==> src/rtl/stream_ctrl_pkg.sv <==
// stream_ctrl_pkg: shared types, drain states and sizing defaults for the stream buffer controller.
package stream_ctrl_pkg;
    localparam int BUFFER_SIZE_DEF = 8;
    localparam int RESERVE_DEF     = 2;
    typedef logic [7:0] byte_t;
    typedef enum logic [1:0] {IDLE, START, BUSY, GAP} drain_state_e;
endpackage

==> src/rtl/stream_drain_fsm.sv <==
// stream_drain_fsm: pops the FIFO head into the UART transmitter, one byte per TX frame.
module stream_drain_fsm
    import stream_ctrl_pkg::*;
(
    input  logic  i_Clk,
    input  logic  i_Rst_L,
    input  logic  i_Append_Pend,
    input  logic  i_Ready_To_Read,
    input  logic  i_TX_Active,
    input  logic  i_TX_Done,
    input  byte_t i_FIFO_Head,
    output logic  o_TX_DV,
    output logic  o_Shift_Now,
    output byte_t o_TX_Byte
);
    drain_state_e state_q, state_d;
    byte_t tx_byte_q, tx_byte_d;
    always_ff @(posedge i_Clk) begin
        if (!i_Rst_L) begin
            state_q   <= IDLE;
            tx_byte_q <= '0;
        end else begin
            state_q   <= state_d;
            tx_byte_q <= tx_byte_d;
        end
    end
    // A pending append blocks the start so append and shift never share a cycle.
    always_comb begin
        state_d   = state_q;
        tx_byte_d = tx_byte_q;
        case (state_q)
            IDLE: begin
                state_d   = (i_Ready_To_Read && !i_TX_Active && !i_Append_Pend) ? START : IDLE;
                tx_byte_d = (state_d == START) ? i_FIFO_Head : tx_byte_q;
            end
            START:   state_d = BUSY;
            BUSY:    state_d = i_TX_Done ? GAP : BUSY;
            GAP:     state_d = IDLE;
            default: state_d = IDLE;
        endcase
    end
    assign o_TX_DV     = state_q == START;
    assign o_Shift_Now = state_q == START;
    assign o_TX_Byte   = tx_byte_q;
endmodule

==> src/rtl/stream_buffer_ctrl.sv <==
// stream_buffer_ctrl: arbitrates UART RX and a local source into the FIFO and drains it to UART TX.
// Define STREAM_CTRL_STATS_EN to build the overflow counter and the almost-full flag.
module stream_buffer_ctrl
    import stream_ctrl_pkg::*;
#(
    parameter int BUFFER_SIZE = BUFFER_SIZE_DEF,
    parameter int RESERVE     = RESERVE_DEF
) (
    input  logic       i_Clk,
    input  logic       i_Rst_L,
    input  logic       i_A_DV,
    input  byte_t      i_A_Byte,
    output logic       o_A_Drop,
    input  logic       i_B_Req,
    input  byte_t      i_B_Byte,
    output logic       o_B_Ack,
    output logic       o_Append_Now,
    output byte_t      o_FIFO_Byte,
    output logic       o_Shift_Now,
    input  byte_t      i_FIFO_Head,
    input  logic       i_Ready_To_Read,
    input  logic [3:0] i_Free_Space,
    output logic       o_TX_DV,
    output byte_t      o_TX_Byte,
    input  logic       i_TX_Active,
    input  logic       i_TX_Done,
    output logic       o_Almost_Full,
    output logic [7:0] o_Overflow_Count
);
    localparam logic [3:0] SIZE = 4'(BUFFER_SIZE);
    localparam logic [3:0] RES  = 4'(RESERVE);
    logic append_q, append_d, ack_q, ack_d, drop_q, drop_d, grant_a, grant_b;
    byte_t fifo_byte_q, fifo_byte_d;
    logic [3:0] free, eff;
    // The FIFO count lags one cycle, so last cycle's append is still counted as free.
    assign free = i_Free_Space > SIZE ? SIZE : i_Free_Space;
    assign eff  = free > {3'b0, append_q} ? free - {3'b0, append_q} : 4'd0;
    always_comb begin
        grant_a     = i_A_DV && eff != 4'd0;
        grant_b     = i_B_Req && !i_A_DV && !ack_q && eff > RES;
        drop_d      = i_A_DV && eff == 4'd0;
        append_d    = grant_a || grant_b;
        ack_d       = grant_b;
        fifo_byte_d = grant_a ? i_A_Byte : grant_b ? i_B_Byte : fifo_byte_q;
    end
    always_ff @(posedge i_Clk) begin
        if (!i_Rst_L) begin
            append_q    <= 1'b0;
            ack_q       <= 1'b0;
            drop_q      <= 1'b0;
            fifo_byte_q <= '0;
        end else begin
            append_q    <= append_d;
            ack_q       <= ack_d;
            drop_q      <= drop_d;
            fifo_byte_q <= fifo_byte_d;
        end
    end
    assign o_Append_Now = append_q;
    assign o_B_Ack      = ack_q;
    assign o_A_Drop     = drop_q;
    assign o_FIFO_Byte  = fifo_byte_q;
    stream_drain_fsm u_drain (
        .i_Clk           (i_Clk),
        .i_Rst_L         (i_Rst_L),
        .i_Append_Pend   (append_d),
        .i_Ready_To_Read (i_Ready_To_Read),
        .i_TX_Active     (i_TX_Active),
        .i_TX_Done       (i_TX_Done),
        .i_FIFO_Head     (i_FIFO_Head),
        .o_TX_DV         (o_TX_DV),
        .o_Shift_Now     (o_Shift_Now),
        .o_TX_Byte       (o_TX_Byte)
    );
`ifdef STREAM_CTRL_STATS_EN
    logic [7:0] ovf_q;
    logic almost_q;
    always_ff @(posedge i_Clk) begin
        if (!i_Rst_L) begin
            ovf_q    <= '0;
            almost_q <= 1'b0;
        end else begin
            ovf_q    <= (drop_d && ovf_q != 8'hFF) ? ovf_q + 8'd1 : ovf_q;
            almost_q <= eff <= RES;
        end
    end
    assign o_Overflow_Count = ovf_q;
    assign o_Almost_Full    = almost_q;
`else
    assign o_Overflow_Count = '0;
    assign o_Almost_Full    = 1'b0;
`endif
endmodule

==> config.mk <==
export PLATFORM = asap7
export DESIGN_NAME = stream_buffer_ctrl
export DESIGN_NICKNAME = d
export VERILOG_FILES = /design/src/rtl/stream_ctrl_pkg.sv /design/src/rtl/stream_drain_fsm.sv /design/src/rtl/stream_buffer_ctrl.sv
export SDC_FILE = /design/constraint.sdc
export NUM_CORES = 1
export LEC_CHECK = 0
export BUFFER_PORTS_ARGS = -buffer_cell BUFx2_ASAP7_75t_R
export CORE_UTILIZATION = 35
export CORNER = BC
export CTS_BUF_LIST = BUFx4_ASAP7_75t_R BUFx8_ASAP7_75t_R
export DETAILED_ROUTE_END_ITERATION = 16
export PLACE_DENSITY = 0.66
export SLEW_MARGIN = 20
export SYNTH_ARGS = -nofsm -noshare
export SYNTH_HDL_FRONTEND = slang
export SYNTH_SLANG_ARGS = --single-unit
export TNS_END_PERCENT = 50
==> constraint.sdc <==
# times in ps, capacitances in fF
create_clock -name i_Clk -period 480 [get_ports i_Clk]
set_input_delay 48 -clock i_Clk [delete_from_list [all_inputs] [get_ports i_Clk]]
set_output_delay 48 -clock i_Clk [all_outputs]
set_load 10 [all_outputs]
==> impl_results.md, run 1 <==
* Hold path startpoint: i_A_DV
* Critical path startpoint category: register
* Top delay family on crit path: flip-flops
* CTS Sinks at 21
* Cell taking the most area after synthesis: DFFHQNx1
* Critical Path Source: u_drain.state_q[0]$_SDFF_PN0_
* Minimum clock period at 183 ps
* Post-synth cell types at 18
* FF-to-FF Start: o_Append_Now$_SDFF_PN0_
* Unrepaired setup endpoints after global routing: no
* Setup Buffers After CTS at 0
* Buffers & Inverters on Critical Path at 2
* Share of layout cells above drive strength 1 at a little under three fifths
* Die area at 69.9 µm²
* Hold_buf cts at 0
* Chip height at 8.36 µm
* Crit end category: primary output
* CORE AREA at 39.2 µm²
* Diodes inserted at 0
* Commonest non-fill, non-tap cell in the layout: BUFx2
* Number of warning messages in the yosys log at 1
* Final setup vio count at 0
* Main area contributors after synthesis: DFFHQNx1 (43%), OA211x2 (12%), OA22x2 (8.2%), INVx1 (7.7%), BUFx2 (6.2%)
* Largest net degree at the start of global routing at 22
* Synthesized cell area at ~14 µm²
* Hold Path Stages at 2
* Starting density of the core at 36.1%
* Register bit total from synthesis at 21
* Endpoint of the worst-slack reg-to-reg timing path: u_drain.o_TX_Byte[1]$_SDFFE_PN0P_
* Area share of the largest cell type after synthesis at a little over two fifths
* P_leak at 0.0107 µW
* Total track usage at 5.72%
* Drc violations at 0
* Via count at ~1100
* Mean number of vias per cell at 5.29
* 1st-pass router iterations at 4
* Max cap viols at 0
* Worst path max stage delay at between 30 and 40 ps
* Remaining antenna violation count at 0
* Worst endpoint data arrival time at 135 ps
* DRT iter0 DRCs at 23
* Vias in the first global route at 1203
* Fin util at 48.9%
* RD Place Congestion at approximately 0.52
* R2R cell count at 5
* Clk root buf: BUFx4
* Cts repair resizes at 0
* Critical path cell sequence: INVx1 > AND2x2 > BUFx2
* Slowest cell on crit path: DFFHQNx1
* Skew final at 1.86 ps
* Status: finished, final reports clean
* Setup TNS Final at 0 ps
* Die Wd at between 8 and 9 µm
* Final Hold Fails at 0
* Average size of a mapped cell at 0.124 µm²
* CTS Buf Count at 3
* CP required at 432 ps
* Mapped Cells at 114
* Peak VDD IR at 1980 µV
* Crit Path Max Fanout at 3
* Clock Path Buffers at 2
* Detailed placement HPWL at 252 µm
* Area Overhead vs Synth at 35.6%
* Commonest cells after routing, fill and taps aside: BUFx2 (55), INVx1 (25), DFFHQNx1 (21), OA211x2 (15)
* Grt ovf at 0
* Seq/Total Area, Yosys at 43.3%
* Port Buffers at 55
* R2r setup slk at just over 300 ps
* CP Class: reg2out
* Slew margin rel. at between 80% and 90%
* CTS tree: built
* Tcrit/Tclk final at 38.0%
* Hold path endpoint: o_A_Drop$_SDFF_PN0_
* First-pass GRT wire length at around 500 µm
* Final slew viol count at 0
* Row count at 23
* Clock Latency Late Sink at 39 ps
* Power per Cell Area at 8350 nW/µm²
* Slew @ Worst Pin at between 50 and 60 ps
* Hold Crit Class: in2reg
* DRT Wirelength at 308 µm
* Fmax at 5.48 GHz
* Final nets at 204
* Ports at 65
* DR WL/cell at 1.44 µm
* CTS H-Tree Depth at 1
* Clock-pin slew on the worst setup and hold paths at around 18 ps
==> kinds of logic (layout without fill, tap and decap cells) <==
family / Yosys count / in the layout / synth area share [%]
buffers and inverters: 38 / 84 / 14.9
flip-flops: 21 / 21 / 43.3
AO/OA/AOI/OAI: 30 / 30 / 26.6
other: 1 / 9 / 0.309
AND/OR/NAND/NOR: 24 / 24 / 14.9
==> worst max path at each step <==
| stage | end | slack, ps | depth (start not counted) |
|---|---|---|---|
| floorplan | u_drain.o_TX_Byte[0]$_SDFFE_PN0P_ | 301 | 6 |
| global placement | u_drain.o_TX_Byte[1]$_SDFFE_PN0P_ | 288 | 6 |
| finish | o_Shift_Now | 297 | 3 |
| global route | o_Shift_Now | 292 | 3 |
| CTS | o_Shift_Now | 297 | 3 |
| detailed placement | u_drain.o_TX_Byte[1]$_SDFFE_PN0P_ | 286 | 6 |
==> Yosys cell counts <==
cell type  number
TIELOx1         1
OR3x1           1
NOR2x1          2
NAND2x1         9
OA211x2        15
OR4x1           1
INVx1          25
AO211x2         1
AND2x2          6
OA22x2          8
BUFx2          12
OA21x2          4
DFFHQNx1       21
OR2x2           2
BUFx6f          1
AO21x1          1
AND3x1          3
AOI21x1         1
==> layer usage <==
metal	GRT usage (%)	vias to the layer above	wire length (µm)
M7	0	-	0
M6	0	0	0
M5	4.07	0	35
M4	3.45	34	41
M3	10.1	92	126
M2	10.9	544	105
M1	-	461	-
==> cell type report <==
type	instances	area [µm²]
clock buffer	3	0.306
timing repair buffer	55	4.01
multi-input combinational	54	5.88
inverter	25	1.09
fill	225	20.0
tap	46	1.34
sequential	21	6.12
tie	9	0.394
clock inverter	1	0.0583
==> registers in the layout (all words and copies together), names as in the netlist <==
register,cells
u_drain.o_TX_Byte,8
o_FIFO_Byte,8
o_Append_Now,1
o_A_Drop,1
o_B_Ack,1
u_drain.state_q,2
==> metrics by stage <==
stage	instance area [µm²]	std cells	hold slack, ps	power, µW	worst slack [ps]
global route	19.2	214	18.6	165	292
detailed placement	18.8	210	51.3	126	286
global placement	18.8	210	51.4	126	288
finish	19.2	214	18.9	160	297
floorplan	14.5	122	47.5	116	301
CTS	19.2	214	18.8	161	297
==> power by group <==
group          leakage, µW  total, µW  switching, µW  internal (µW)
combinational      0.00701       50.5           32.3           18.1
clock             0.000261       36.4           20.7           15.8
sequential         0.00340       73.3           1.99           71.3
Note: power is estimated with default switching activity, not from simulation.
==> run 2: changes to the inputs <==
--- a/config.mk
+++ b/config.mk
@@ -5,12 +5,12 @@
 export SDC_FILE = /design/constraint.sdc
 export NUM_CORES = 1
 export LEC_CHECK = 0
+export ABC_AREA = 1
 export BUFFER_PORTS_ARGS = -buffer_cell BUFx2_ASAP7_75t_R
 export CORE_UTILIZATION = 35
 export CORNER = BC
 export CTS_BUF_LIST = BUFx4_ASAP7_75t_R BUFx8_ASAP7_75t_R
 export DETAILED_ROUTE_END_ITERATION = 16
-export PLACE_DENSITY = 0.66
 export SLEW_MARGIN = 20
 export SYNTH_ARGS = -nofsm -noshare
 export SYNTH_HDL_FRONTEND = slang
==> constraint.sdc (replaced) <==
# times in ps, capacitances in fF
create_clock -name i_Clk -period 182 [get_ports i_Clk]
set_input_delay 18.2 -clock i_Clk [delete_from_list [all_inputs] [get_ports i_Clk]]
set_output_delay 18.2 -clock i_Clk [all_outputs]
set_load 10 [all_outputs]
==> run 2 against run 1 <==
- clock power grew to 2.9 times the previous value
- sequential cell count is the same
- utilization shrank 0.71 points
- setup slack lost 300 ps
- clock skew shrank 0.23 ps
- combinational power grew to 3.6 times the previous value
- via count grew 31%
- first-iteration DRC count grew 17%
- synthesized cell count grew 44%
- routed wire length grew 17%
- clock-buffer cell count grew 1
- non-clock buffer count grew 20
- critical endpoint is now u_drain.o_TX_Byte[4]$_SDFFE_PN0P_
- largest cell class is now multi-input gates
- highest routed layer unchanged
==> impl_results.md, run 2 <==
* FF-to-FF Start: o_Append_Now$_SDFF_PN0_
* Slew @ Worst Pin at 88.1 ps
* Die area at 90.5 µm²
* Mapped Cells at 164
* Seq/Total Area, Yosys at 31.0%
* Critical path startpoint category: register
* Register bit total from synthesis at 21
* Number of warning messages in the yosys log at 1
* RD Place Congestion at between 0.5 and 0.6
* Top-count cell post-synth: INVx1
* Fmax at 5.57 GHz
* Critical path cell sequence: NAND3x2 > NOR2x1 > OAI21x1 > NAND2x1 > AOI21x1 > BUFx6f > NAND3x1 > AOI21x1
* Hold path startpoint: i_TX_Done
* Post-Place Cell Area at 24.9 µm²
* Ports at 65
* First-pass GRT wire length at between 500 and 600 µm
* Post-synth top cells: INVx1 (36), OAI21x1 (22), DFFHQNx1 (21)
* CTS Buf Count at 3
* CTS Sinks at 21
* Area Overhead vs Synth at 32.5%
* # placed instances at around 270
* Minimum clock period at 180 ps
* Clock-pin slew on the worst setup and hold paths at 17 ps
* Via count at 1486
* Max cap viols at 0
* Starting density of the core at between 30% and 40%
* XOR/XNOR share of the synthesized area at less than 1%
* Clock Latency Late Sink at 38 ps
* Final setup vio count at 0
* Slew margin rel. at 72.5%
* Non-Filler Instances at roughly 290
* Commonest non-fill, non-tap cell in the layout: BUFx2
* Compound-Gate Fraction of Synth Area at 28.8%
* Row count at 27
* CP Class: reg2reg
* Status: finished, final reports clean
* Final Hold Slack at approximately 6 ps
* Skew final at 1.63 ps
* Chip height at about 9.5 µm
* CORE AREA at 54.3 µm²
* # fillers at 326
* Simple-Gate Fraction of Synth Area at 20.9%
* Port Buffers at 55
* Average size of a mapped cell at about 0.12 µm²
* Critical Path Source: o_Append_Now$_SDFF_PN0_
* P_leak at 0.0144 µW
* Area share of the largest cell type after synthesis at 31.0%
* DRT Wirelength at roughly 360 µm
* Total track usage at 5.11%
* Power per Cell Area at 18400 nW/µm²
* Vias in the first global route at roughly 1600
* Final nets at 270
* 1st-pass router iterations at 2
* DR WL/cell at 1.25 µm
* Crit Path Max Fanout at 10
* Synth Flop Type: DFFHQNx1
* Worst path max stage delay at 55 ps
* Grt ovf at 0
* Commonest cells after routing, fill and taps aside: BUFx2 (65), INVx1 (35), OAI21x1 (22), AOI21x1 (20), DFFHQNx1 (20)
* Worst endpoint data arrival time at 207 ps
* Diodes inserted at 0
* Main area contributors after synthesis: DFFHQNx1 (31%), OAI21x1 (13%), AOI21x1 (12%), INVx1 (8.0%), NAND3x1 (6.5%)
* Setup TNS Final at 0 ps
* Remaining antenna violation count at 0
* Mean number of vias per cell at 5.16
* Hold Crit Class: in2reg
* CP required at between 200 and 250 ps
* Most used cell, CP: AOI21x1
* Clock Path Buffers at 2
* Peak VDD IR at 3670 µV
* Tcrit/Tclk final at a little over nine tenths
* Post-synthesis adder-cell area fraction at 0%
* Share of layout cells above drive strength 1 at roughly 38%
* Final slew viol count at 0
* Main combinational cell family by area after synthesis: compound AO/OA/AOI/OAI gates
* Largest net degree at the start of global routing at 17
* CTS tree: built
* Crit end category: register
* Ys async rst share at 0%
* Cell taking the most area after synthesis: DFFHQNx1
* Pwr Total at 482 µW
* Final Hold Fails at 0
* Final instance area at 26.2 µm²
* DRT iter0 DRCs at 27
* Die Wd at between 9 and 10 µm
* Unrepaired setup endpoints after global routing: yes
* Detailed placement HPWL at 303 µm
* CTS H-Tree Depth at 1
* Clk root buf: BUFx4
* Drc violations at 0
* Slowest cell on crit path: DFFHQNx2
* Post-synth cell types at 22
* Synthesized cell area at 19.8 µm²
-- run 2: changes by cell type in the layout (fill, tap and decap cells not counted), sizes merged, moves of 8 or more --
cell	previous run	this run
OAI21	0	22
OA211	15	0
NOR2	2	14
NAND3	0	9
OA22	8	0
AOI21	1	20
INV	26	38
BUF	58	79
-- run 2: cells by family after synthesis --
kind of cell,count (synthesis)
and+or+nand+nor,35
buffers and inverters,55
xor gates and xnor gates,1
other,1
AOI/OAI and AO/OA,51
DFF,21
-- run 2: metal layers --
| metal | vias up | routed length (µm) | global-route usage, % |
|---|---|---|---|
| M5 | 0 | 41 | 3.69 |
| M4 | 45 | 30 | 1.79 |
| M6 | 0 | 0 | 0 |
| M3 | 75 | 154 | 9.15 |
| M1 | 632 | - | - |
| M2 | 734 | 133 | 10.6 |
| M7 | - | 0 | 0 |
-- run 2: final cells by class --
| cell class | count | area (µm²) | share of cell area, % |
|---|---|---|---|
| Multi-Input combinational cell | 87 | 9.99 | 38.1 |
| Sequential cell | 21 | 6.14 | 23.4 |
| Timing Repair Buffer | 75 | 5.90 | 22.5 |
| Inverter | 38 | 1.79 | 6.84 |
| Tap cell | 54 | 1.57 | 6.01 |
| Clock buffer | 4 | 0.408 | 1.56 |
| Tie cell | 9 | 0.394 | 1.50 |
-- run 2: report_power, final --
| group | internal, µW | switching (µW) |
|---|---|---|
| registers | 188 | 7.86 |
| logic | 60.8 | 121 |
| clock network | 52.7 | 52.3 |
-- run 2: repair_timing --
action	in CTS	in global routing
hold buffers	10	0
setup buffers	0	1
endpoints found under the hold margin	10	0
endpoints found under the setup margin	0	16
resized for setup	0	0
-- run 2: per-stage QoR --
step | util, % | setup WS, ps
final | 48.2 | 2.31
after global routing | 48.2 | -3.47
after CTS | 48.0 | 1.11
after detailed placement | 45.9 | 0.485
after global placement | 45.9 | 1.91
after floorplan | - | -13.0
-- run 2: worst paths after layout --
check / to / slack (ps) / depth (start not counted)
hold reg to reg: o_FIFO_Byte[1]$_SDFFE_PN0P_ / 36 / 1
setup reg to reg: u_drain.o_TX_Byte[4]$_SDFFE_PN0P_ / 2 / 8
setup / recovery: u_drain.o_TX_Byte[4]$_SDFFE_PN0P_ / 2 / 8
hold / removal: u_drain.state_q[0]$_SDFF_PN0_ / 6 / 4
-- run 2: worst max-delay path: cells and delay by family, from the launching register on --
family	cells	cell delay, ps
flops	1	55
buf+inv	1	20
compound gates	3	34
simple gates	4	53
==> run 3: changes to the inputs <==
--- a/config.mk
+++ b/config.mk
@@ -5,12 +5,12 @@
 export SDC_FILE = /design/constraint.sdc
 export NUM_CORES = 1
 export LEC_CHECK = 0
-export ABC_AREA = 1
 export BUFFER_PORTS_ARGS = -buffer_cell BUFx2_ASAP7_75t_R
-export CORE_UTILIZATION = 35
+export CORE_UTILIZATION = 46
 export CORNER = BC
 export CTS_BUF_LIST = BUFx4_ASAP7_75t_R BUFx8_ASAP7_75t_R
 export DETAILED_ROUTE_END_ITERATION = 16
+export PLACE_DENSITY = 0.81
 export SLEW_MARGIN = 20
 export SYNTH_ARGS = -nofsm -noshare
 export SYNTH_HDL_FRONTEND = slang
==> run 3 against run 2 <==
- sequential power about the same
- first-iteration DRC count decreased by 48%
- sequential cell count unchanged
- global-route usage increased by 1.4 points
- fmax increased by 5.6%
- register-to-register slack improved by 9 ps
- setup slack improved by 9.5 ps
- critical path depth decreased by 3
- cell area decreased by 25%
- worst hold slack got worse by 4.1 ps
- die area decreased by 37%
- critical path type unchanged
- largest cell class is now flip-flops and latches
- largest power group unchanged
==> impl_results.md, run 3 (synthesis gave the netlist of run 1 again) <==
* Ports at 65
* CTS tree: built
* Levels on crit path at 5
* P_leak at 0.0111 µW
* Peak VDD IR at between 9000 and 10000 µV
* Grt ovf at 0
* Diodes inserted at 0
* Share of layout cells above drive strength 1 at 58.8%
* # placed instances at 204
* Crit end category: register
* Sw Ratio at 32.9%
* Minimum clock period at 170 ps
* Drc violations at 0
* Power per Cell Area at 22100 nW/µm²
* CTS Buf Count at 3
* Critical path cell sequence: AND3x1 > OA21x2 > AO211x2 > AND2x2 > OA21x2
* Final slew viol count at 0
* Die area at 57.0 µm²
* 1st-pass router iterations at 2
* # fillers at 164
* Status: finished, final reports clean
* Chip height at 7.55 µm
* Buffers & Inverters on Critical Path at 0
* Via count at 1147
* Crit Path Max Fanout at 17
* Critical Path Source: o_Append_Now$_SDFF_PN0_
* Hold Path Stages at 3
* Non-Filler Instances at 217
* Most used cell, CP: OA21x2
* R2R cell count at 5
* FF-to-FF Start: o_Append_Now$_SDFF_PN0_
* Die Wd at 7.55 µm
* Worst endpoint data arrival time at 203 ps
* CTS Sinks at 21
* Seq pwr share at approximately 45%
* CP required at 215 ps
* Setup Buffers After CTS at 0
* First-pass GRT wire length at between 400 and 500 µm
* Row count at 20
* Vias in the first global route at 1286
* DRT Wirelength at 292 µm
* Starting density of the core at 47.6%
* Area Overhead vs Synth at 39.3%
* DR WL/cell at 1.35 µm
* Skew final at 1.47 ps
* Largest net degree at the start of global routing at 22
* Critical path startpoint category: register
* Sw Pwr at 143 µW
* Worst path max stage delay at approximately 43 ps
* Final setup vio count at 0
* Detailed placement HPWL at 240 µm
* Clock power share at 24.0%
* DRT iter0 DRCs at 14
* Cts repair resizes at 0
* Commonest cells after routing, fill and taps aside: BUFx2 (64), INVx1 (25), DFFHQNx1 (21), OA211x2 (15)
* Slew margin rel. at 82.6%
* P_int at a little under 300 µW
* Port Buffers at 55
* Clock Latency Late Sink at 38 ps
* Tcrit/Tclk final at 93.5%
* R2r setup slk at ~12 ps
* Combinational power share at 31.5%
* Commonest non-fill, non-tap cell in the layout: BUFx2
* Endpoint of the worst-slack reg-to-reg timing path: u_drain.o_TX_Byte[1]$_SDFFE_PN0P_
* Clock-pin slew on the worst setup and hold paths at 17 ps
* Fmax at 5.88 GHz
* Total track usage at 6.48%
* Setup TNS Final at 0 ps
* Max cap viols at 0
* Setup ws final at 11.8 ps
* Slowest cell on crit path: DFFHQNx1
* Clk root buf: BUFx4
* Mean number of vias per cell at 5.29
* Clock Path Buffers at 2
* Slew @ Worst Pin at 55.5 ps
* Hold path endpoint: o_A_Drop$_SDFF_PN0_
* Top delay family on crit path: compound AO/OA/AOI/OAI gates
* Hold path startpoint: i_A_DV
* Unrepaired setup endpoints after global routing: no
* Remaining antenna violation count at 0
* Final nets at 213
* RD Place Congestion at 0.517
* CTS H-Tree Depth at 1
* Hold Crit Class: in2reg
* CORE AREA at approximately 30 µm²
* CP Class: reg2reg
* Final Hold Fails at 0
* Dpl ws at 6.63 ps
==> run 3: per-stage QoR <==
stage                     utilization, %  hold WS, ps  area [µm²]  power (µW)
after floorplan                        -         17.7        14.5         305
after CTS                           66.3         1.62        19.7         437
after global routing                66.3         1.99        19.7         446
after global placement              62.7         32.4        18.7         331
final                               66.3         1.84        19.7         435
after detailed placement            62.7         32.2        18.7         333
==> run 3: cell type report <==
type,instances,area (µm²),area share (%)
inverters,25,1.09,5.54
clock buffers,4,0.408,2.07
flip-flops and latches,21,6.12,31.0
multi-input cells,54,5.88,29.8
well taps,40,1.17,5.91
tie cells,9,0.394,2.00
repair buffers,64,4.67,23.7
==> run 3: power by group through the flow <==
stage          logic [µW]  registers [µW]  clock network [µW]
2_1_floorplan         106             199                   0
3_3_place_gp          132             199                   0
3_5_place_dp          133             200                   0
4_1_cts               138             194                 106
5_1_grt               142             194                 110
6_report              137             194                 104
==> run 3: per-layer routing <==
layer | track usage [%] | part of all wire [%] | wire length, µm
M2 | 13.2 | 38 | 111
M3 | 11.9 | 42 | 122
M4 | 3.67 | 12 | 35
M5 | 3.23 | 7.2 | 21
M6 | 0 | 0 | 0
M7 | 0 | 0 | 0
==> run 3: worst max-delay path by stage <==
stage / end
after global placement: u_drain.o_TX_Byte[1]$_SDFFE_PN0P_
after global routing: u_drain.o_TX_Byte[1]$_SDFFE_PN0P_
final: u_drain.o_TX_Byte[1]$_SDFFE_PN0P_
after detailed placement: u_drain.o_TX_Byte[1]$_SDFFE_PN0P_
after CTS: u_drain.o_TX_Byte[1]$_SDFFE_PN0P_
after floorplan: u_drain.o_TX_Byte[0]$_SDFFE_PN0P_
==> run 3: what timing repair did <==
action,CTS,global route
endpoints found under the hold margin,9,0
setup endpoints to repair,0,0
hold buffers,9,0
==> run 3: tightest hold or removal path, stage by stage <==
cell    delay (ps)
BUFx2           10
BUFx2           13
AND3x1          11
